===== src/rtl/jtag_pkg.sv =====
// Shared TAP state encoding, DR selection codes and the 1149.1 next-state function.
package jtag_pkg;

    typedef enum logic [3:0] {
        TLR     = 4'hF,
        RTI     = 4'hC,
        SELDR   = 4'h7,
        CAPDR   = 4'h6,
        SHDR    = 4'h2,
        EX1DR   = 4'h1,
        PAUSEDR = 4'h3,
        EX2DR   = 4'h0,
        UPDDR   = 4'h5,
        SELIR   = 4'h4,
        CAPIR   = 4'hE,
        SHIR    = 4'hA,
        EX1IR   = 4'h9,
        PAUSEIR = 4'hB,
        EX2IR   = 4'h8,
        UPDIR   = 4'hD
    } tap_state_t;

    typedef enum logic [1:0] {
        DR_BYPASS,
        DR_IDCODE,
        DR_USERCODE,
        DR_USER
    } dr_sel_t;

    function automatic tap_state_t tap_next(input tap_state_t s, input logic tms);
        case (s)
            TLR:     tap_next = tms ? TLR   : RTI;
            RTI:     tap_next = tms ? SELDR : RTI;
            SELDR:   tap_next = tms ? SELIR : CAPDR;
            CAPDR:   tap_next = tms ? EX1DR : SHDR;
            SHDR:    tap_next = tms ? EX1DR : SHDR;
            EX1DR:   tap_next = tms ? UPDDR : PAUSEDR;
            PAUSEDR: tap_next = tms ? EX2DR : PAUSEDR;
            EX2DR:   tap_next = tms ? UPDDR : SHDR;
            UPDDR:   tap_next = tms ? SELDR : RTI;
            SELIR:   tap_next = tms ? TLR   : CAPIR;
            CAPIR:   tap_next = tms ? EX1IR : SHIR;
            SHIR:    tap_next = tms ? EX1IR : SHIR;
            EX1IR:   tap_next = tms ? UPDIR : PAUSEIR;
            PAUSEIR: tap_next = tms ? EX2IR : PAUSEIR;
            EX2IR:   tap_next = tms ? UPDIR : SHIR;
            UPDIR:   tap_next = tms ? SELDR : RTI;
            default: tap_next = TLR;
        endcase
    endfunction

endpackage


===== src/rtl/jtag_pin_sync.sv =====
// Brings the JTAG pins into the CLK domain: 2-FF synchronisers plus a TCK edge
// detector producing single-CLK rise/fall pulses aligned with the synced TMS/TDI.
module jtag_pin_sync (
    input  logic CLK,
    input  logic RST,
    input  logic tck_pin,
    input  logic tms_pin,
    input  logic tdi_pin,
    output logic rise,
    output logic fall,
    output logic tms,
    output logic tdi
);

    logic [1:0] tck_sync;
    logic [1:0] tms_sync;
    logic [1:0] tdi_sync;
    logic       tck_prev;

    always_ff @(posedge CLK) begin
        if (RST) begin
            tck_sync <= '0;
            tms_sync <= '0;
            tdi_sync <= '0;
            tck_prev <= 1'b0;
        end else begin
            tck_sync <= {tck_sync[0], tck_pin};
            tms_sync <= {tms_sync[0], tms_pin};
            tdi_sync <= {tdi_sync[0], tdi_pin};
            tck_prev <= tck_sync[1];
        end
    end

    assign rise = tck_sync[1] & ~tck_prev;
    assign fall = ~tck_sync[1] & tck_prev;
    assign tms  = tms_sync[1];
    assign tdi  = tdi_sync[1];

endmodule


===== src/rtl/jtag_tap_responder.sv =====
// JTAG TAP target: oversampled TAP FSM, IR, BYPASS/IDCODE DRs and a user-DR strobe port.
// Define JTAG_TAP_USERCODE_EN to give OP_USERCODE its own 32-bit USERCODE register.
//
//  state   | meaning
//  TLR     | test-logic-reset, IR forced to OP_IDCODE
//  RTI     | run-test/idle
//  SELDR   | select DR column
//  CAPDR   | capture selected DR on next TCK rise
//  SHDR    | shift selected DR, TDO driven
//  EX1DR   | exit-1 DR
//  PAUSEDR | pause DR shift
//  EX2DR   | exit-2 DR
//  UPDDR   | update DR (user strobe only)
//  SELIR   | select IR column
//  CAPIR   | capture 0..01 into IR shift reg
//  SHIR    | shift IR, TDO driven
//  EX1IR   | exit-1 IR
//  PAUSEIR | pause IR shift
//  EX2IR   | exit-2 IR
//  UPDIR   | IR loaded from IR shift reg
module jtag_tap_responder
    import jtag_pkg::*;
#(
    parameter int                 IR_LEN      = 4,
    parameter logic [31:0]        IDCODE      = 32'h0150203F,
    parameter logic [IR_LEN-1:0]  OP_IDCODE   = IR_LEN'(1),
    parameter logic [IR_LEN-1:0]  OP_USERCODE = IR_LEN'(2),
    parameter logic [31:0]        USERCODE    = 32'h00000000
) (
    input  logic              CLK,
    input  logic              RST,
    input  logic              TCK,
    input  logic              TMS,
    input  logic              TDI,
    output logic              TDO,
    output logic              TDO_OE,
    output logic [3:0]        STATE,
    output logic [IR_LEN-1:0] IR,
    output logic              DR_CAPTURE,
    output logic              DR_SHIFT,
    output logic              DR_UPDATE,
    output logic              DR_TDI,
    input  logic              DR_TDO
);

`ifdef JTAG_TAP_USERCODE_EN
    localparam bit USERCODE_EN = 1'b1;
`else
    localparam bit USERCODE_EN = 1'b0;
`endif

    logic              rise;
    logic              fall;
    logic              tms_s;
    logic              tdi_s;
    tap_state_t        state;
    tap_state_t        state_d;
    dr_sel_t           dr_sel;
    logic              is_user;
    logic [IR_LEN-1:0] ir;
    logic [IR_LEN-1:0] ir_sr;
    logic [31:0]       dr_sr;
    logic              byp_sr;
    logic              tdo_d;

    jtag_pin_sync u_sync (
        .CLK     (CLK),
        .RST     (RST),
        .tck_pin (TCK),
        .tms_pin (TMS),
        .tdi_pin (TDI),
        .rise    (rise),
        .fall    (fall),
        .tms     (tms_s),
        .tdi     (tdi_s)
    );

    always_ff @(posedge CLK) begin
        if (RST) begin
            state <= TLR;
        end else if (rise) begin
            state <= state_d;
        end
    end

    always_comb begin
        state_d = tap_next(state, tms_s);
        dr_sel  = DR_USER;
        if (ir == OP_IDCODE) begin
            dr_sel = DR_IDCODE;
        end else if (&ir) begin
            dr_sel = DR_BYPASS;
        end else if (USERCODE_EN && (ir == OP_USERCODE)) begin
            dr_sel = DR_USERCODE;
        end
        is_user = (dr_sel == DR_USER);
    end

    // The IR column must present the IR shift reg regardless of the active instruction.
    always_comb begin
        tdo_d = 1'b0;
        if (state inside {CAPIR, SHIR, EX1IR, PAUSEIR, EX2IR, UPDIR}) begin
            tdo_d = ir_sr[0];
        end else begin
            case (dr_sel)
                DR_IDCODE, DR_USERCODE: tdo_d = dr_sr[0];
                DR_BYPASS:              tdo_d = byp_sr;
                default:                tdo_d = DR_TDO;
            endcase
        end
    end

    always_ff @(posedge CLK) begin
        if (RST) begin
            ir         <= OP_IDCODE;
            ir_sr      <= '0;
            dr_sr      <= '0;
            byp_sr     <= 1'b0;
            TDO        <= 1'b0;
            TDO_OE     <= 1'b0;
            DR_CAPTURE <= 1'b0;
            DR_SHIFT   <= 1'b0;
            DR_UPDATE  <= 1'b0;
            DR_TDI     <= 1'b0;
        end else begin
            DR_CAPTURE <= 1'b0;
            DR_SHIFT   <= 1'b0;
            DR_UPDATE  <= 1'b0;
            if (rise) begin
                case (state)
                    CAPIR: ir_sr <= IR_LEN'(1);
                    SHIR:  ir_sr <= {tdi_s, ir_sr[IR_LEN-1:1]};
                    CAPDR: begin
                        dr_sr      <= (dr_sel == DR_USERCODE) ? USERCODE : IDCODE;
                        byp_sr     <= 1'b0;
                        DR_CAPTURE <= is_user;
                    end
                    SHDR: begin
                        dr_sr    <= {tdi_s, dr_sr[31:1]};
                        byp_sr   <= tdi_s;
                        DR_SHIFT <= is_user;
                        DR_TDI   <= tdi_s;
                    end
                    default: ;
                endcase
                if (state_d == UPDIR) begin
                    ir <= ir_sr;
                end else if (state_d == TLR) begin
                    ir <= OP_IDCODE;
                end
                DR_UPDATE <= (state_d == UPDDR) && is_user;
            end
            if (fall) begin
                TDO    <= tdo_d;
                TDO_OE <= (state == SHDR) || (state == SHIR);
            end
        end
    end

    assign STATE = state;
    assign IR    = ir;

endmodule


===== config.mk =====
export PLATFORM = asap7
export DESIGN_NAME = jtag_tap_responder
export DESIGN_NICKNAME = d
export VERILOG_FILES = /design/src/rtl/jtag_pkg.sv /design/src/rtl/jtag_pin_sync.sv /design/src/rtl/jtag_tap_responder.sv
export SDC_FILE = /design/constraint.sdc
export NUM_CORES = 1
export LEC_CHECK = 0
export BUFFER_PORTS_ARGS = -buffer_cell BUFx4_ASAP7_75t_R
export CAP_MARGIN = 20
export CELL_PAD_IN_SITES_DETAIL_PLACEMENT = 0
export CELL_PAD_IN_SITES_GLOBAL_PLACEMENT = 1
export CORE_AREA = 1.5 1.5 10.2 10.4
export CORNER = BC
export DETAILED_ROUTE_END_ITERATION = 10
export DIE_AREA = 0 0 11.7 11.9
export PLACE_DENSITY_LB_ADDON = 0.1
export SYNTH_ARGS = -nofsm -noshare
export SYNTH_HDL_FRONTEND = slang
export SYNTH_HIERARCHICAL = 1
export SYNTH_MINIMUM_KEEP_SIZE = 0
export SYNTH_SLANG_ARGS = --single-unit

===== constraint.sdc =====
# times in ps, capacitances in fF
create_clock -name CLK -period 300 [get_ports CLK]
set_input_delay 45 -clock CLK [delete_from_list [all_inputs] [get_ports CLK]]
set_output_delay 45 -clock CLK [all_outputs]
set_load 1 [all_outputs]

### Yosys cells after proc, flatten, opt, wreduce, memory -nomap -nowiden

Index checks and enable logic that the tools add are counted.

| operators by class | value |
|---|---|
| eq/ne operators | 22 |
| mux-type cells | 23 |
| bitwise gates (word level) | 7 |
| reductions and logical operators | 20 |

Operators by type and width:

| operator | count |
|---|---|
| 32-bit case mux with 2 select lines | 1 |
| 4-bit case mux with 12 select lines | 1 |
| 4-bit equality test (second input constant) | 10 |
| 25-bit two-way mux | 1 |
| 4-bit by 3-bit equality test with 1-bit output (second input constant) | 5 |
| 2-bit two-way mux | 8 |
| 3-bit two-way mux | 4 |
| 4-bit two-way mux | 3 |
| 3-bit OR reduction | 3 |
| 4-bit by 1-bit equality test with 1-bit output (second input constant) | 2 |
| 4-bit by 2-bit equality test with 1-bit output (second input constant) | 2 |
| 4-bit case mux with 2 select lines | 1 |
| 2-bit AND reduction | 4 |
| 2-bit OR reduction | 4 |
| 2-bit nonzero test | 3 |
| 6-bit nonzero test | 1 |
| 1-bit inverter | 5 |
| 2-bit equality test (second input constant) | 2 |
| 4-bit logical NOT | 1 |
| 1-bit case mux with 2 select lines | 2 |
| 4-bit AND reduction | 1 |
| 1-bit AND | 2 |
| 2-bit by 1-bit equality test with 1-bit output (second input constant) | 1 |
| 2-bit logical NOT | 1 |
| other kinds (3) | 4 |

| storage, ports and cells | value |
|---|---|
| register bits | 58 |
| word-level logic and storage cells | 87 |

### Longest topological paths before layout

Gate-level depths: netlist (run 1).

| depth | value |
|---|---|
| word-level depth | 7 |
| mapped depth | 7 |
| depth with buffers taken out | 6 |

### Hierarchy

Netlist (run 1), hierarchy kept.

Modules (own cells, without submodules):

| module | instances | cells each | area an instance (sq um) | seq. area each (sq um) |
|---|---|---|---|---|
| jtag_tap_responder | 1 | 259 | 35.109 | 14.580 |
| jtag_pin_sync | 1 | 20 | 3.222 | 2.041 |

### Worst setup path after synthesis (run 1)

OpenSTA, ideal clock, no wires.

| timing path | value |
|---|---|
| path kind | reg-to-reg |
| from | register u_sync.tck_sync[1] |
| to | register dr_sr[7] |
| arrival | 162.2 ps |
| data required time | 286.0 ps |
| slack | 123.8 ps |
| stages on the path, launching flop included | 8 |
| buffers on the path | 1 |
| period minus slack after synthesis | 176.2 ps |
| cells stage by stage | DFFHQNx1 INVx1 AND2x2 INVx1 OR4x2 BUFx6f OR3x1 AOI21x1 |

| on the way | value |
|---|---|
| word-level cells in the longest chain between the ends | 2 |

RTL lines:

| element | line | source |
|---|---|---|
| from (decl) | jtag_pin_sync.sv:15 | `logic [1:0] tck_sync;` |
| from (signal assigned) | jtag_pin_sync.sv:27 | `tck_sync <= {tck_sync[0], tck_pin};` |
| 1-bit AND | jtag_pin_sync.sv:34 | `assign rise = tck_sync[1] & ~tck_prev;` |
| net rise | jtag_tap_responder.sv:52 | `logic rise;` |
| 2-bit AND reduction (no line) | n/a |  |
| to (signal assigned) | jtag_tap_responder.sv:134 | `dr_sr <= (dr_sel == DR_USERCODE) ? USERCODE : IDCODE;` |
| to (signal assigned) | jtag_tap_responder.sv:139 | `dr_sr <= {tdi_s, dr_sr[31:1]};` |
| to (decl) | jtag_tap_responder.sv:62 | `logic [31:0] dr_sr;` |

The timed path passes the listed nets, and every way through them passes these cells.
A chain may end at the register's enable or synchronous reset.

### Worst setup path after layout (run 1)

| timing path | value |
|---|---|
| from | register state[2] (netlist: STATE[2]) |
| to | output port STATE[2] |

RTL lines:

| element | line | source |
|---|---|---|
| from (decl) | jtag_tap_responder.sv:56 | `tap_state_t state;` |
| from (signal assigned) | jtag_tap_responder.sv:82 | `state <= state_d;` |
| to (decl) | jtag_tap_responder.sv:37 | `output logic [3:0] STATE,` |

No word-level cell between the ends.

==> key figures, run 1 <==
Synth
  – Post-Synthesis Cells: 279
  – Netlist Area Pre-Place: 38.3 um2
  – Seq cells post-synth: 57
  – Syn Nets: 285
  – Synth cell types: 31
  – Syn Area/Cell: 0.137 um2
  – Yosys warning total: 33
  – Register area share after synthesis: 0.434

Floorplan
  – Die X: 11.7 um
  – I/O pin total: 20
  – Rows: 32
  – Total Die Area: 139 um2
  – Initial Util: 0.513
  – Die Span Y: 11.9 um
  – Core area: 74.6 um2

GRT
  – Gr usage total: 0.0572
  – Overflow after GRT: 0
  – Maximum number of pins on one net before global-route repair: 37
  – Vias in the first global route: 2280
  – First-pass GRT wire length: 1040 um

Route
  – Residual DRC count: 0
  – Via/cell ratio: 6.54
  – Post-DRT Antenna Nets: 0
  – WL M2: 273 um
  – Routed wl M4: 30 um
  – WL M3: 273 um
  – Initial DRC count: 81
  – Post-Route WL: 593 um
  – TritonRoute pass-1 iters: 3
  – Via count: 2348
  – WL/cell: 1.65 um

Worst setup path
  – Critical Path, Cell by Cell: BUFx3 > INVx1 > BUFx4
  – Worst path required time: 255 ps
  – CP delay by family, top: buffers and inverters
  – WP data arrival: 204 ps
  – WP buf/inv: 3
  – Critical Path Start Type: register
  – WS Path Type: register to output pin
  – Worst setup EP type: output pin
  – Crit path largest cell delay: 49 ps
  – Crit path max fanout: 27
  – CP max stage cell: INVx1

Timing
  – Fin crit period: 249 ps
  – Worst-Margin Slew: 116 ps
  – Setup violations, final: 0
  – Top achievable clock speed: 4010 MHz
  – Final period utilization: 0.832
  – RSZ-0062 raised after global routing: no
  – Fin Clk Skew: 4.51 ps
  – Fin. Hold Viols: 0
  – Final setup TNS: 0 ps
  – Slew HR: 0.639
  – PnR worst setup slack: 50.5 ps
  – Final Max Tran Viols: 0

Clock tree
  – TritonCTS clock tree: done
  – H-tree depth: 3
  – Root Buffer: BUFx2
  – # Post-CTS Setup Buffers: 0
  – Clk Latency, worst-skew pair: 46 ps
  – Clock sink count: 57
  – Cts repair resizes: 0
  – CTS buffer count: 9
  – Clock-pin slew on the worst setup and hold paths: 26 ps
  – Clk buf depth: 2
  – Hold-fix buffers, CTS: 0

Layout
  – Share of post-route cells with drive strength above 1: 0.305
  – Layout area overhead: 9.58%
  – Inserted Diodes: 0
  – Final #Nets: 296

Run status
  – Status: finished clean

Run
  – Maxcap violations: 0

Power and ir drop
  – P_leak: 26.2 nW
  – Power density cells: 12500 mW/mm2
  – Peak VDD IR: 2.41 mV

Placement
  – DP Wirelength: 385 um
  – Pre-CTS setup slack: 78.8 ps
  – I/O Buffers: 19
  – Placer Congestion: 0.525

Hold path
  – HP Class: primary input to register
Yosys cell counts, drive strengths merged:
cell	number	area [um2]
AND2	11	1.14
AND3	13	1.14
AND4	4	0.408
AND5	5	0.583
AO21	13	1.14
AO22	1	0.131
AO221	1	0.146
AO222	1	0.175
AO31	1	0.233
AOI21	26	3.03
AOI211	12	2.10
BUF	23	2.01
DFFHQN	57	16.6
INV	22	1.11
NAND2	10	0.875
NOR2	14	1.22
OA21	2	0.204
OA211	2	0.233
OA222	1	0.175
OA31	2	0.437
OR2	25	2.19
OR3	28	2.45
OR4	4	0.423
XOR2	1	0.160
logic make-up after synthesis:
kind of cell | after synthesis | synth area share
simple gates | 114 | 0.272
compound gates | 62 | 0.209
flops | 57 | 0.434
buf+inv | 45 | 0.0814
xor+xnor | 1 | 0.00418
per-layer routing:
layer | part of all wire | up-vias | global-route usage
M6 | 0 | 0 | 0
M1 | - | 977 | -
M5 | 0.025 | 0 | 0.0205
M7 | 0 | - | 0
M3 | 0.46 | 62 | 0.107
M4 | 0.051 | 17 | 0.0167
M2 | 0.46 | 1292 | 0.135
registers in the layout, indices dropped and copies added (netlist names), 2 cells and up:
signal           flops
ir_sr                4
u_sync/tms_sync      2
u_sync/tck_sync      2
dr_sr               32
u_sync/tdi_sync      2
STATE                4
IR                   4
path summary, 6_finish.rpt:
path	startpoint	endpoint	slack (ps)	cells after the start
hold reg to reg	u_sync/tms_sync[0]	u_sync/tms_sync[1]	34	1
setup / recovery	STATE[2]	STATE[2]	51	3
hold / removal	TCK	u_sync/tck_sync[0]	14	2
setup reg to reg	u_sync/tck_sync[1]	dr_sr[30]	69	6
where the power goes:
part	total, mW	switching (mW)	internal [mW]
Clock	0.188	0.130	0.0583
Sequential	0.291	0.00346	0.287
Combinational	0.0439	0.0264	0.0175
Total	0.523	0.160	0.363
placed cells by master (no fill, tap or decap):
| cell type | count |
|---|---|
| OR4x1 | 3 |
| OA211x2 | 2 |
| INVx3 | 3 |
| OA222x2 | 1 |
| BUFx4 | 19 |
| AO22x1 | 1 |
| XOR2x2 | 1 |
| OR3x1 | 28 |
| INVx5 | 3 |
| OR4x2 | 1 |
| AO21x1 | 13 |
| AND3x1 | 13 |
| AOI211x1 | 12 |
| INVx2 | 2 |
| OA31x2 | 2 |
| DFFHQNx1 | 57 |
| AO221x1 | 1 |
| INVx6 | 1 |
| AND2x2 | 8 |
| CKINVDCx6p67 | 1 |
| NOR2x1 | 14 |
| AO222x2 | 1 |
| BUFx2 | 9 |
| AOI21x1 | 26 |
| OR2x2 | 25 |
| AND2x4 | 3 |
| AO31x2 | 1 |
| AND4x1 | 4 |
| INVx4 | 1 |
| NAND2x1 | 10 |
| AND5x1 | 5 |
| BUFx3 | 4 |
| OA21x2 | 2 |
| INVx1 | 18 |
layout make-up:
class	count	area (um2)
repair buffers	23	2.29
flip-flops and latches	57	16.6
clock buffers	9	0.656
inverters	22	1.11
clock inverters	7	0.875
well taps	64	1.87
fillers	438	32.6
multi-input cells	177	18.6
through the flow:
step / area [um2] / hold WS (ps) / instances / power [mW] / util
after floorplan: 38.3 / 32.4 / 279 / 0.341 / -
after global placement: 40.5 / 32.9 / 343 / 0.347 / 0.542
after detailed placement: 40.5 / 33.1 / 343 / 0.347 / 0.542
after CTS: 42.0 / 12.4 / 359 / 0.526 / 0.563
after global routing: 42.0 / 9.73 / 359 / 0.538 / 0.563
final: 42.0 / 13.7 / 359 / 0.523 / 0.563
Note: power is estimated with default switching activity, not from simulation.
==> inputs of run 2 (changes only) <==
--- a/config.mk
+++ b/config.mk
@@ -5,14 +5,15 @@
 export SDC_FILE = /design/constraint.sdc
 export NUM_CORES = 1
 export LEC_CHECK = 0
+export ABC_AREA = 1
 export BUFFER_PORTS_ARGS = -buffer_cell BUFx4_ASAP7_75t_R
 export CAP_MARGIN = 20
 export CELL_PAD_IN_SITES_DETAIL_PLACEMENT = 0
 export CELL_PAD_IN_SITES_GLOBAL_PLACEMENT = 1
-export CORE_AREA = 1.5 1.5 10.2 10.4
+export CORE_AREA = 1.5 1.5 11.1 11.3
 export CORNER = BC
 export DETAILED_ROUTE_END_ITERATION = 10
-export DIE_AREA = 0 0 11.7 11.9
+export DIE_AREA = 0 0 12.6 12.8
 export PLACE_DENSITY_LB_ADDON = 0.1
 export SYNTH_ARGS = -nofsm -noshare
 export SYNTH_HDL_FRONTEND = slang
==> constraint.sdc (replaced) <==
# times in ps, capacitances in fF
create_clock -name CLK -period 225 [get_ports CLK]
set_input_delay 33.75 -clock CLK [delete_from_list [all_inputs] [get_ports CLK]]
set_output_delay 33.75 -clock CLK [all_outputs]
set_load 1 [all_outputs]
==> run 2 against run 1 <==
Effect of this change:
- clock power increased by 74%
- die area increased by 16%
- critical path type is now register to register
- via count decreased by 5.3%
- highest routed layer unchanged
- core utilization decreased by 7.6 points
- global-route usage decreased by 1.1 points
- synthesized cell count increased by 1.1%
- clock-buffer cell count increased by 5
- combinational power increased by 18%
- sequential cell count unchanged
==> key figures, run 2 <==
GRT
  – Overflow after GRT: 0 (unchanged)
  – Gr usage total: 0.0466 (-0.0106)
  – Vias in the first global route: 2071 (-9.2%)
  – Maximum number of pins on one net before global-route repair: 46 (+24%)
  – First-pass GRT wire length: 988 um (-4.6%)

Worst setup path
  – WP data arrival: 237 ps (+33 ps)
  – WS Path Type: register to register
  – R2R Setup Slk: 23 ps (-46 ps)
  – R2R cell count: 6 (unchanged)
  – Crit path largest cell delay: 71 ps (+22 ps)
  – Crit path max fanout: 26 (-3.7%)
  – CP delay by family, top: flip-flops
  – CP max stage cell: DFFHQNx1
  – WP buf/inv: 3 (unchanged)
  – R2R Path End: dr_sr[16]
  – Worst path required time: 260 ps (+5 ps)
  – Critical Path, Cell by Cell: INVx5 > AND3x4 > BUFx3 > INVx11 > AOI22x1 > NOR2x2
  – Critical R2R Launch: STATE[1]
  – Critical Path Start Type: register
  – Worst setup EP type: register

Timing
  – Final Max Tran Viols: 0 (unchanged)
  – Fin Clk Skew: 4.21 ps (-0.299 ps)
  – Worst-Margin Slew: 104 ps (-11.9 ps)
  – Slew HR: 0.676 (+0.0373)
  – PnR worst setup slack: 22.6 ps (-27.9 ps)
  – Top achievable clock speed: 4940 MHz
  – RSZ-0062 raised after global routing: no
  – Fin crit period: 202 ps
  – Final period utilization: 0.900
  – Setup violations, final: 0 (unchanged)
  – Final setup TNS: 0 ps (unchanged)
  – WHS: 4.28 ps (-9.37 ps)
  – Fin. Hold Viols: 0 (unchanged)

Route
  – WL M2: 287 um (+5.1%)
  – Residual DRC count: 0 (unchanged)
  – WL M3: 238 um (-13%)
  – WL/cell: 1.51 um (-8.4%)
  – Via/cell ratio: 5.88 (-10%)
  – Via count: 2224 (-5.3%)
  – Initial DRC count: 35 (-57%)
  – Post-Route WL: 572 um (-3.5%)
  – Post-DRT Antenna Nets: 0 (unchanged)
  – Routed wl M4: 32 um (+6.7%)
  – TritonRoute pass-1 iters: 2 (-1)

Power and ir drop
  – Power density cells: 17500 mW/mm2 (+40%)
  – P_leak: 27.1 nW (+3.4%)
  – Peak VDD IR: 3.86 mV (+60%)

Hold path
  – HP Class: primary input to register
  – Worst hold endpoint: u_sync/tdi_sync[0]
  – Hold path depth: 3 (+1)
  – Worst hold start: TDI

Clock tree
  – H-tree depth: 3 (unchanged)
  – Clk buf depth: 2 (unchanged)
  – # Post-CTS Setup Buffers: 0 (unchanged)
  – Cts repair resizes: 0 (unchanged)
  – Clk Latency, worst-skew pair: 46 ps (about the same)
  – TritonCTS clock tree: done
  – Clock sink count: 57 (unchanged)
  – Clock-pin slew on the worst setup and hold paths: 22 ps (-4 ps)
  – Root Buffer: BUFx2
  – CTS buffer count: 9 (unchanged)
  – Hold-fix buffers, CTS: 1 (+1)

Synth
  – Yosys warning total: 33 (unchanged)
  – Netlist Area Pre-Place: 39.7 um2 (+3.5%)
  – Synth async-reset ratio: 0 (unchanged)
  – Ys flop type: DFFHQNx1
  – Syn Area/Cell: 0.141 um2 (+2.4%)
  – Register area share after synthesis: 0.419 (-0.0147)
  – Synth top area share: 0.419 (-0.0147)
  – Simple-gate share of the synthesized area: 0.233 (-0.0393)
  – Synth cell types: 31 (unchanged)
  – Area share of fa/ha/maj cells after synthesis: 0 (unchanged)
  – Syn Nets: 288 (+1.1%)
  – Seq cells post-synth: 57 (unchanged)
  – Largest family of logic cells by synthesized area: simple AND/OR/NAND/NOR gates
  – Top post-synthesis cells by count: DFFHQNx1 (57), INVx1 (49), NOR2x1 (31)
  – Largest area contributor in the netlist: DFFHQNx1
  – Xor and xnor area share after synthesis: 0 (-0.00418)
  – Post-synthesis compound-gate area fraction: 0.232 (+0.0227)
  – Synth top area cells: DFFHQNx1 (42%), NOR2x1 (6.8%), AOI22x1 (6.6%)
  – Post-Synthesis Cells: 282 (+1.1%)
  – Most frequent cell after synthesis: DFFHQNx1

Placement
  – Pre-CTS setup slack: 32.3 ps (-46.5 ps)
  – DP Wirelength: 395 um (+2.6%)
  – Placer Congestion: 0.493 (-6.1%)
  – I/O Buffers: 19 (unchanged)

Floorplan
  – Total Die Area: 161 um2 (+16%)
  – I/O pin total: 20 (unchanged)
  – Die Span Y: 12.8 um (+7.6%)
  – Core area: 90.3 um2 (+21%)
  – Initial Util: 0.439 (-0.0743)
  – Die X: 12.6 um (+7.7%)
  – Rows: 35 (+9.4%)

Layout
  – FILL cells: 476 (+8.7%)
  – Commonest non-fill, non-tap cell in the layout: DFFHQNx1
  – Layout area overhead: 10.9%
  – Inserted Diodes: 0 (unchanged)
  – Number of flip-flops under the largest register name: 32 (unchanged)
  – Share of post-route cells with drive strength above 1: 0.269 (-0.0356)
  – Largest reg by FF count: dr_sr
  – Most frequent cells in the layout: DFFHQNx1 (57), INVx1 (49), NOR2x1 (31)
  – Final #Nets: 309 (+4.4%)

Run status
  – Status: finished clean

Run
  – Maxcap violations: 0 (unchanged)
run 2: cell count changes in the layout (fill, tap and decap cells not counted), moves of 11 or more:
cell,before,now
AOI22x1,0,18
AOI21x1,26,11
OR3x1,28,0
NOR2x1,14,31
AOI211x1,12,1
OR2x2,25,1
AOI221x1,0,11
INVx1,18,49
NOR2x2,0,17
run 2: cell families after synthesis:
group,Yosys count
AOI/OAI and AO/OA,69
buffers and inverters,69
DFF,57
and+or+nand+nor,87
run 2: how the worst max path moves through the flow:
stage                                  start         to  depth (start not counted)
after floorplan           u_sync/tck_sync[1]  dr_sr[28]                          7
after global placement              STATE[1]     DR_TDI                          6
after detailed placement            STATE[1]     DR_TDI                          6
after CTS                           STATE[1]  dr_sr[16]                          6
after global routing                STATE[1]  dr_sr[18]                          6
final                               STATE[1]  dr_sr[16]                          6
run 2: report_power, final:
group | switching (mW) | internal (mW) | leakage [nW]
clock network | 0.153 | 0.174 | 1.42
registers | 0.00538 | 0.383 | 9.20
logic | 0.0332 | 0.0189 | 16.5
run 2: cell type report:
| type | count | area, um2 | area share |
|---|---|---|---|
| multi-input combinational | 156 | 18.4 | 0.419 |
| sequential | 57 | 16.6 | 0.378 |
| inverter | 55 | 2.68 | 0.0610 |
| timing repair buffer | 24 | 2.42 | 0.0550 |
| tap | 70 | 2.04 | 0.0464 |
| clock buffer | 14 | 1.63 | 0.0371 |
| clock inverter | 2 | 0.175 | 0.00398 |
run 2: through the flow:
step / instances / power [mW] / area, um2 / utilization
after detailed placement: 361 / 0.457 / 42.1 / 0.466
after global routing: 378 / 0.784 / 44.0 / 0.487
after floorplan: 282 / 0.449 / 39.7 / -
after CTS: 378 / 0.772 / 44.0 / 0.487
after global placement: 361 / 0.457 / 42.1 / 0.466
final: 378 / 0.768 / 44.0 / 0.487
run 2: metal layers:
layer,vias up,GRT usage,share of wire
M1,951,-,-
M2,1207,0.118,0.50
M3,51,0.0755,0.42
M4,15,0.0177,0.056
M5,0,0.0192,0.023
M6,0,0,0
M7,-,0,0
run 2: tightest hold or removal path, cell delays in order:
cell and delay (ps):
BUFx4 15, INVx1 7, NOR2x2 6
==> inputs of run 3 (changes only) <==
--- a/config.mk
+++ b/config.mk
@@ -10,10 +10,10 @@
 export CAP_MARGIN = 20
 export CELL_PAD_IN_SITES_DETAIL_PLACEMENT = 0
 export CELL_PAD_IN_SITES_GLOBAL_PLACEMENT = 1
-export CORE_AREA = 1.5 1.5 11.1 11.3
+export CORE_AREA = 2.5 2.5 12.1 12.3
 export CORNER = BC
 export DETAILED_ROUTE_END_ITERATION = 10
-export DIE_AREA = 0 0 12.6 12.8
+export DIE_AREA = 0 0 14.6 14.8
 export PLACE_DENSITY_LB_ADDON = 0.1
 export SYNTH_ARGS = -nofsm -noshare
 export SYNTH_HDL_FRONTEND = slang
==> run 3 against run 2 <==
Effect of this change:
- routed wire length rose by 2.1%
- worst setup slack improved by 2.2 ps
- critical path type unchanged
- first-iteration DRC count decreased by 26%
- sequential share of layout area down 0.20 points
- sequential cell count stayed put
- total power rose by 0.38%
- global-route usage down 1.1 points
==> key figures, run 3 (same netlist as run 2, synthesis figures left out) <==
Floorplan
  – Die X: 14.6 um (+16%)
  – Total Die Area: 216 um2 (+34%)
  – I/O pin total: 20 (unchanged)
  – Initial Util: 0.439 (unchanged)
  – Core area: 90.3 um2 (unchanged)
  – Die Span Y: 14.8 um (+16%)
  – Rows: 35 (unchanged)

Worst setup path
  – Startpoint of the worst setup timing path: u_sync/tck_sync[1]
  – Critical R2R Launch: u_sync/tck_sync[1]
  – Critical Path, Cell by Cell: NOR2x1 > AND3x4 > BUFx3 > INVx11 > AOI22x1 > NOR2x2
  – WP data arrival: 232 ps (-5 ps)
  – Worst setup EP type: register
  – CP delay by family, top: simple AND/OR/NAND/NOR gates
  – R2R cell count: 6 (unchanged)
  – Critical Path Start Type: register
  – Worst path required time: 257 ps (-3 ps)
  – CP max stage cell: DFFHQNx1
  – Crit path largest cell delay: 50 ps (-21 ps)
  – WP buf/inv: 2 (-1)
  – Crit path max fanout: 26 (unchanged)
  – R2R Setup Slk: 25 ps (+2 ps)
  – WS Path Type: register to register
  – R2R Path End: dr_sr[30]

Timing
  – Fin crit period: 200 ps (-2.20 ps)
  – Worst-Margin Slew: 124 ps (+20.7 ps)
  – Setup violations, final: 0 (unchanged)
  – Top achievable clock speed: 4990 MHz (+1.1%)
  – Final Max Tran Viols: 0 (unchanged)
  – Fin. Hold Viols: 0 (unchanged)
  – Fin Clk Skew: 4.06 ps (-0.145 ps)
  – Final period utilization: 0.890 (-0.00978)
  – Final setup TNS: 0 ps (unchanged)
  – RSZ-0062 raised after global routing: no
  – Slew HR: 0.612 (-0.0646)

Clock tree
  – CTS buffer count: 9 (unchanged)
  – Clk Latency, worst-skew pair: 43 ps (-2 ps)
  – H-tree depth: 3 (unchanged)
  – Cts repair resizes: 0 (unchanged)
  – # Post-CTS Setup Buffers: 0 (unchanged)
  – TritonCTS clock tree: done
  – Clk buf depth: 2 (unchanged)
  – Hold-fix buffers, CTS: 0 (-1)
  – Clock sink count: 57 (unchanged)
  – Clock-pin slew on the worst setup and hold paths: 21 ps (about the same)
  – Root Buffer: BUFx2

Layout
  – Largest reg by FF count: dr_sr
  – Most frequent cells in the layout: DFFHQNx1 (57), INVx1 (49), NOR2x1 (31)
  – Final #Nets: 311 (+0.65%)
  – Inserted Diodes: 0 (unchanged)
  – Post-Layout Cell Count: 378 (unchanged)
  – Number of flip-flops under the largest register name: 32 (unchanged)
  – Commonest non-fill, non-tap cell in the layout: DFFHQNx1
  – Share of post-route cells with drive strength above 1: 0.269 (unchanged)
  – Finished Cell Area: 44.2 um2 (+0.53%)
  – Layout area overhead: 11.5%

Route
  – Via count: 2146 (-3.5%)
  – Post-Route WL: 584 um (+2.1%)
  – Routed wl M4: 36 um (+13%)
  – Initial DRC count: 26 (-26%)
  – WL M2: 299 um (+4.2%)
  – Post-DRT Antenna Nets: 0 (unchanged)
  – WL/cell: 1.54 um (+2.1%)
  – TritonRoute pass-1 iters: 2 (unchanged)
  – Residual DRC count: 0 (unchanged)
  – Via/cell ratio: 5.68 (-3.5%)
  – WL M3: 234 um (-1.7%)

Placement
  – Placed Instances: 364 (+0.83%)
  – I/O Buffers: 19 (unchanged)
  – Post-placement cell area: 42.4 um2 (+0.76%)
  – DP Wirelength: 421 um (+6.6%)
  – Placer Congestion: 0.534 (+8.3%)

GRT
  – First-pass GRT wire length: 987 um (-0.10%)
  – Vias in the first global route: 2058 (-0.63%)
  – Maximum number of pins on one net before global-route repair: 47 (+2.2%)
  – Overflow after GRT: 0 (unchanged)
  – Gr usage total: 0.0356 (-0.0110)

Hold path
  – Worst hold start: TMS
  – Hold path depth: 3 (unchanged)
  – Worst hold endpoint: u_sync/tms_sync[0]
  – HP Class: primary input to register

Run status
  – Status: finished clean

Power and ir drop
  – P_leak: 27.5 nW (+1.4%)
  – Peak VDD IR: 3.63 mV (-6.0%)
  – Power density cells: 17400 mW/mm2 (-0.15%)

Run
  – Maxcap violations: 0 (unchanged)
## run 3: cell types whose count changed in the layout (fill, tap and decap cells not counted)
cell / delta
BUFx3: +2
BUFx12: +1
INVx5: -1
INVx3: -1
BUFx2: -2
BUFx6f: +1
## run 3: layout make-up
cell class                 count  area [um2]
clock buffer                  14        1.79
fill                         479        46.1
timing repair buffer          26        2.67
sequential                    57        16.6
multi-input combinational    156        18.4
tap                           70        2.04
inverter                      55        2.68
## run 3: worst max path at each step
stage / endpoint / slack (ps) / cells past startpoint
final: dr_sr[30] / 25 / 6
after global placement: IR[0] / 38 / 8
after detailed placement: IR[0] / 36 / 8
after floorplan: dr_sr[28] / 55 / 7
after global routing: IR[1] / 26 / 8
after CTS: IR[1] / 33 / 8
## run 3: layer usage
layer | up-vias | part of all wire | global-route usage
M7 | - | 0 | 0
M6 | 0 | 0 | 0
M5 | 0 | 0.022 | 0.0115
M4 | 13 | 0.062 | 0.0183
M3 | 44 | 0.40 | 0.0558
M2 | 1136 | 0.51 | 0.0897
M1 | 953 | - | -
## run 3: stage by stage
stage,hold WS (ps),utilization,setup slack (ps),total power [mW]
2_1_floorplan,35.2,-,55.4,0.449
3_5_place_dp,36.7,0.470,36.2,0.458
5_1_grt,0.901,0.490,26.4,0.792
3_3_place_gp,36.5,0.470,37.8,0.458
4_1_cts,3.40,0.490,33.1,0.777
6_report,4.93,0.490,24.8,0.771
## run 3: report_power, final
group / switching [mW] / total [mW] / internal (mW)
Sequential: 0.00397 / 0.388 / 0.384
Combinational: 0.0349 / 0.0543 / 0.0194
Clock: 0.137 / 0.329 / 0.192
Total: 0.176 / 0.771 / 0.595
## run 3: worst min-delay path: cells and delay by family
kind,cells,cell delay [ps]
buffers and inverters,2,22
and+or+nand+nor,1,6
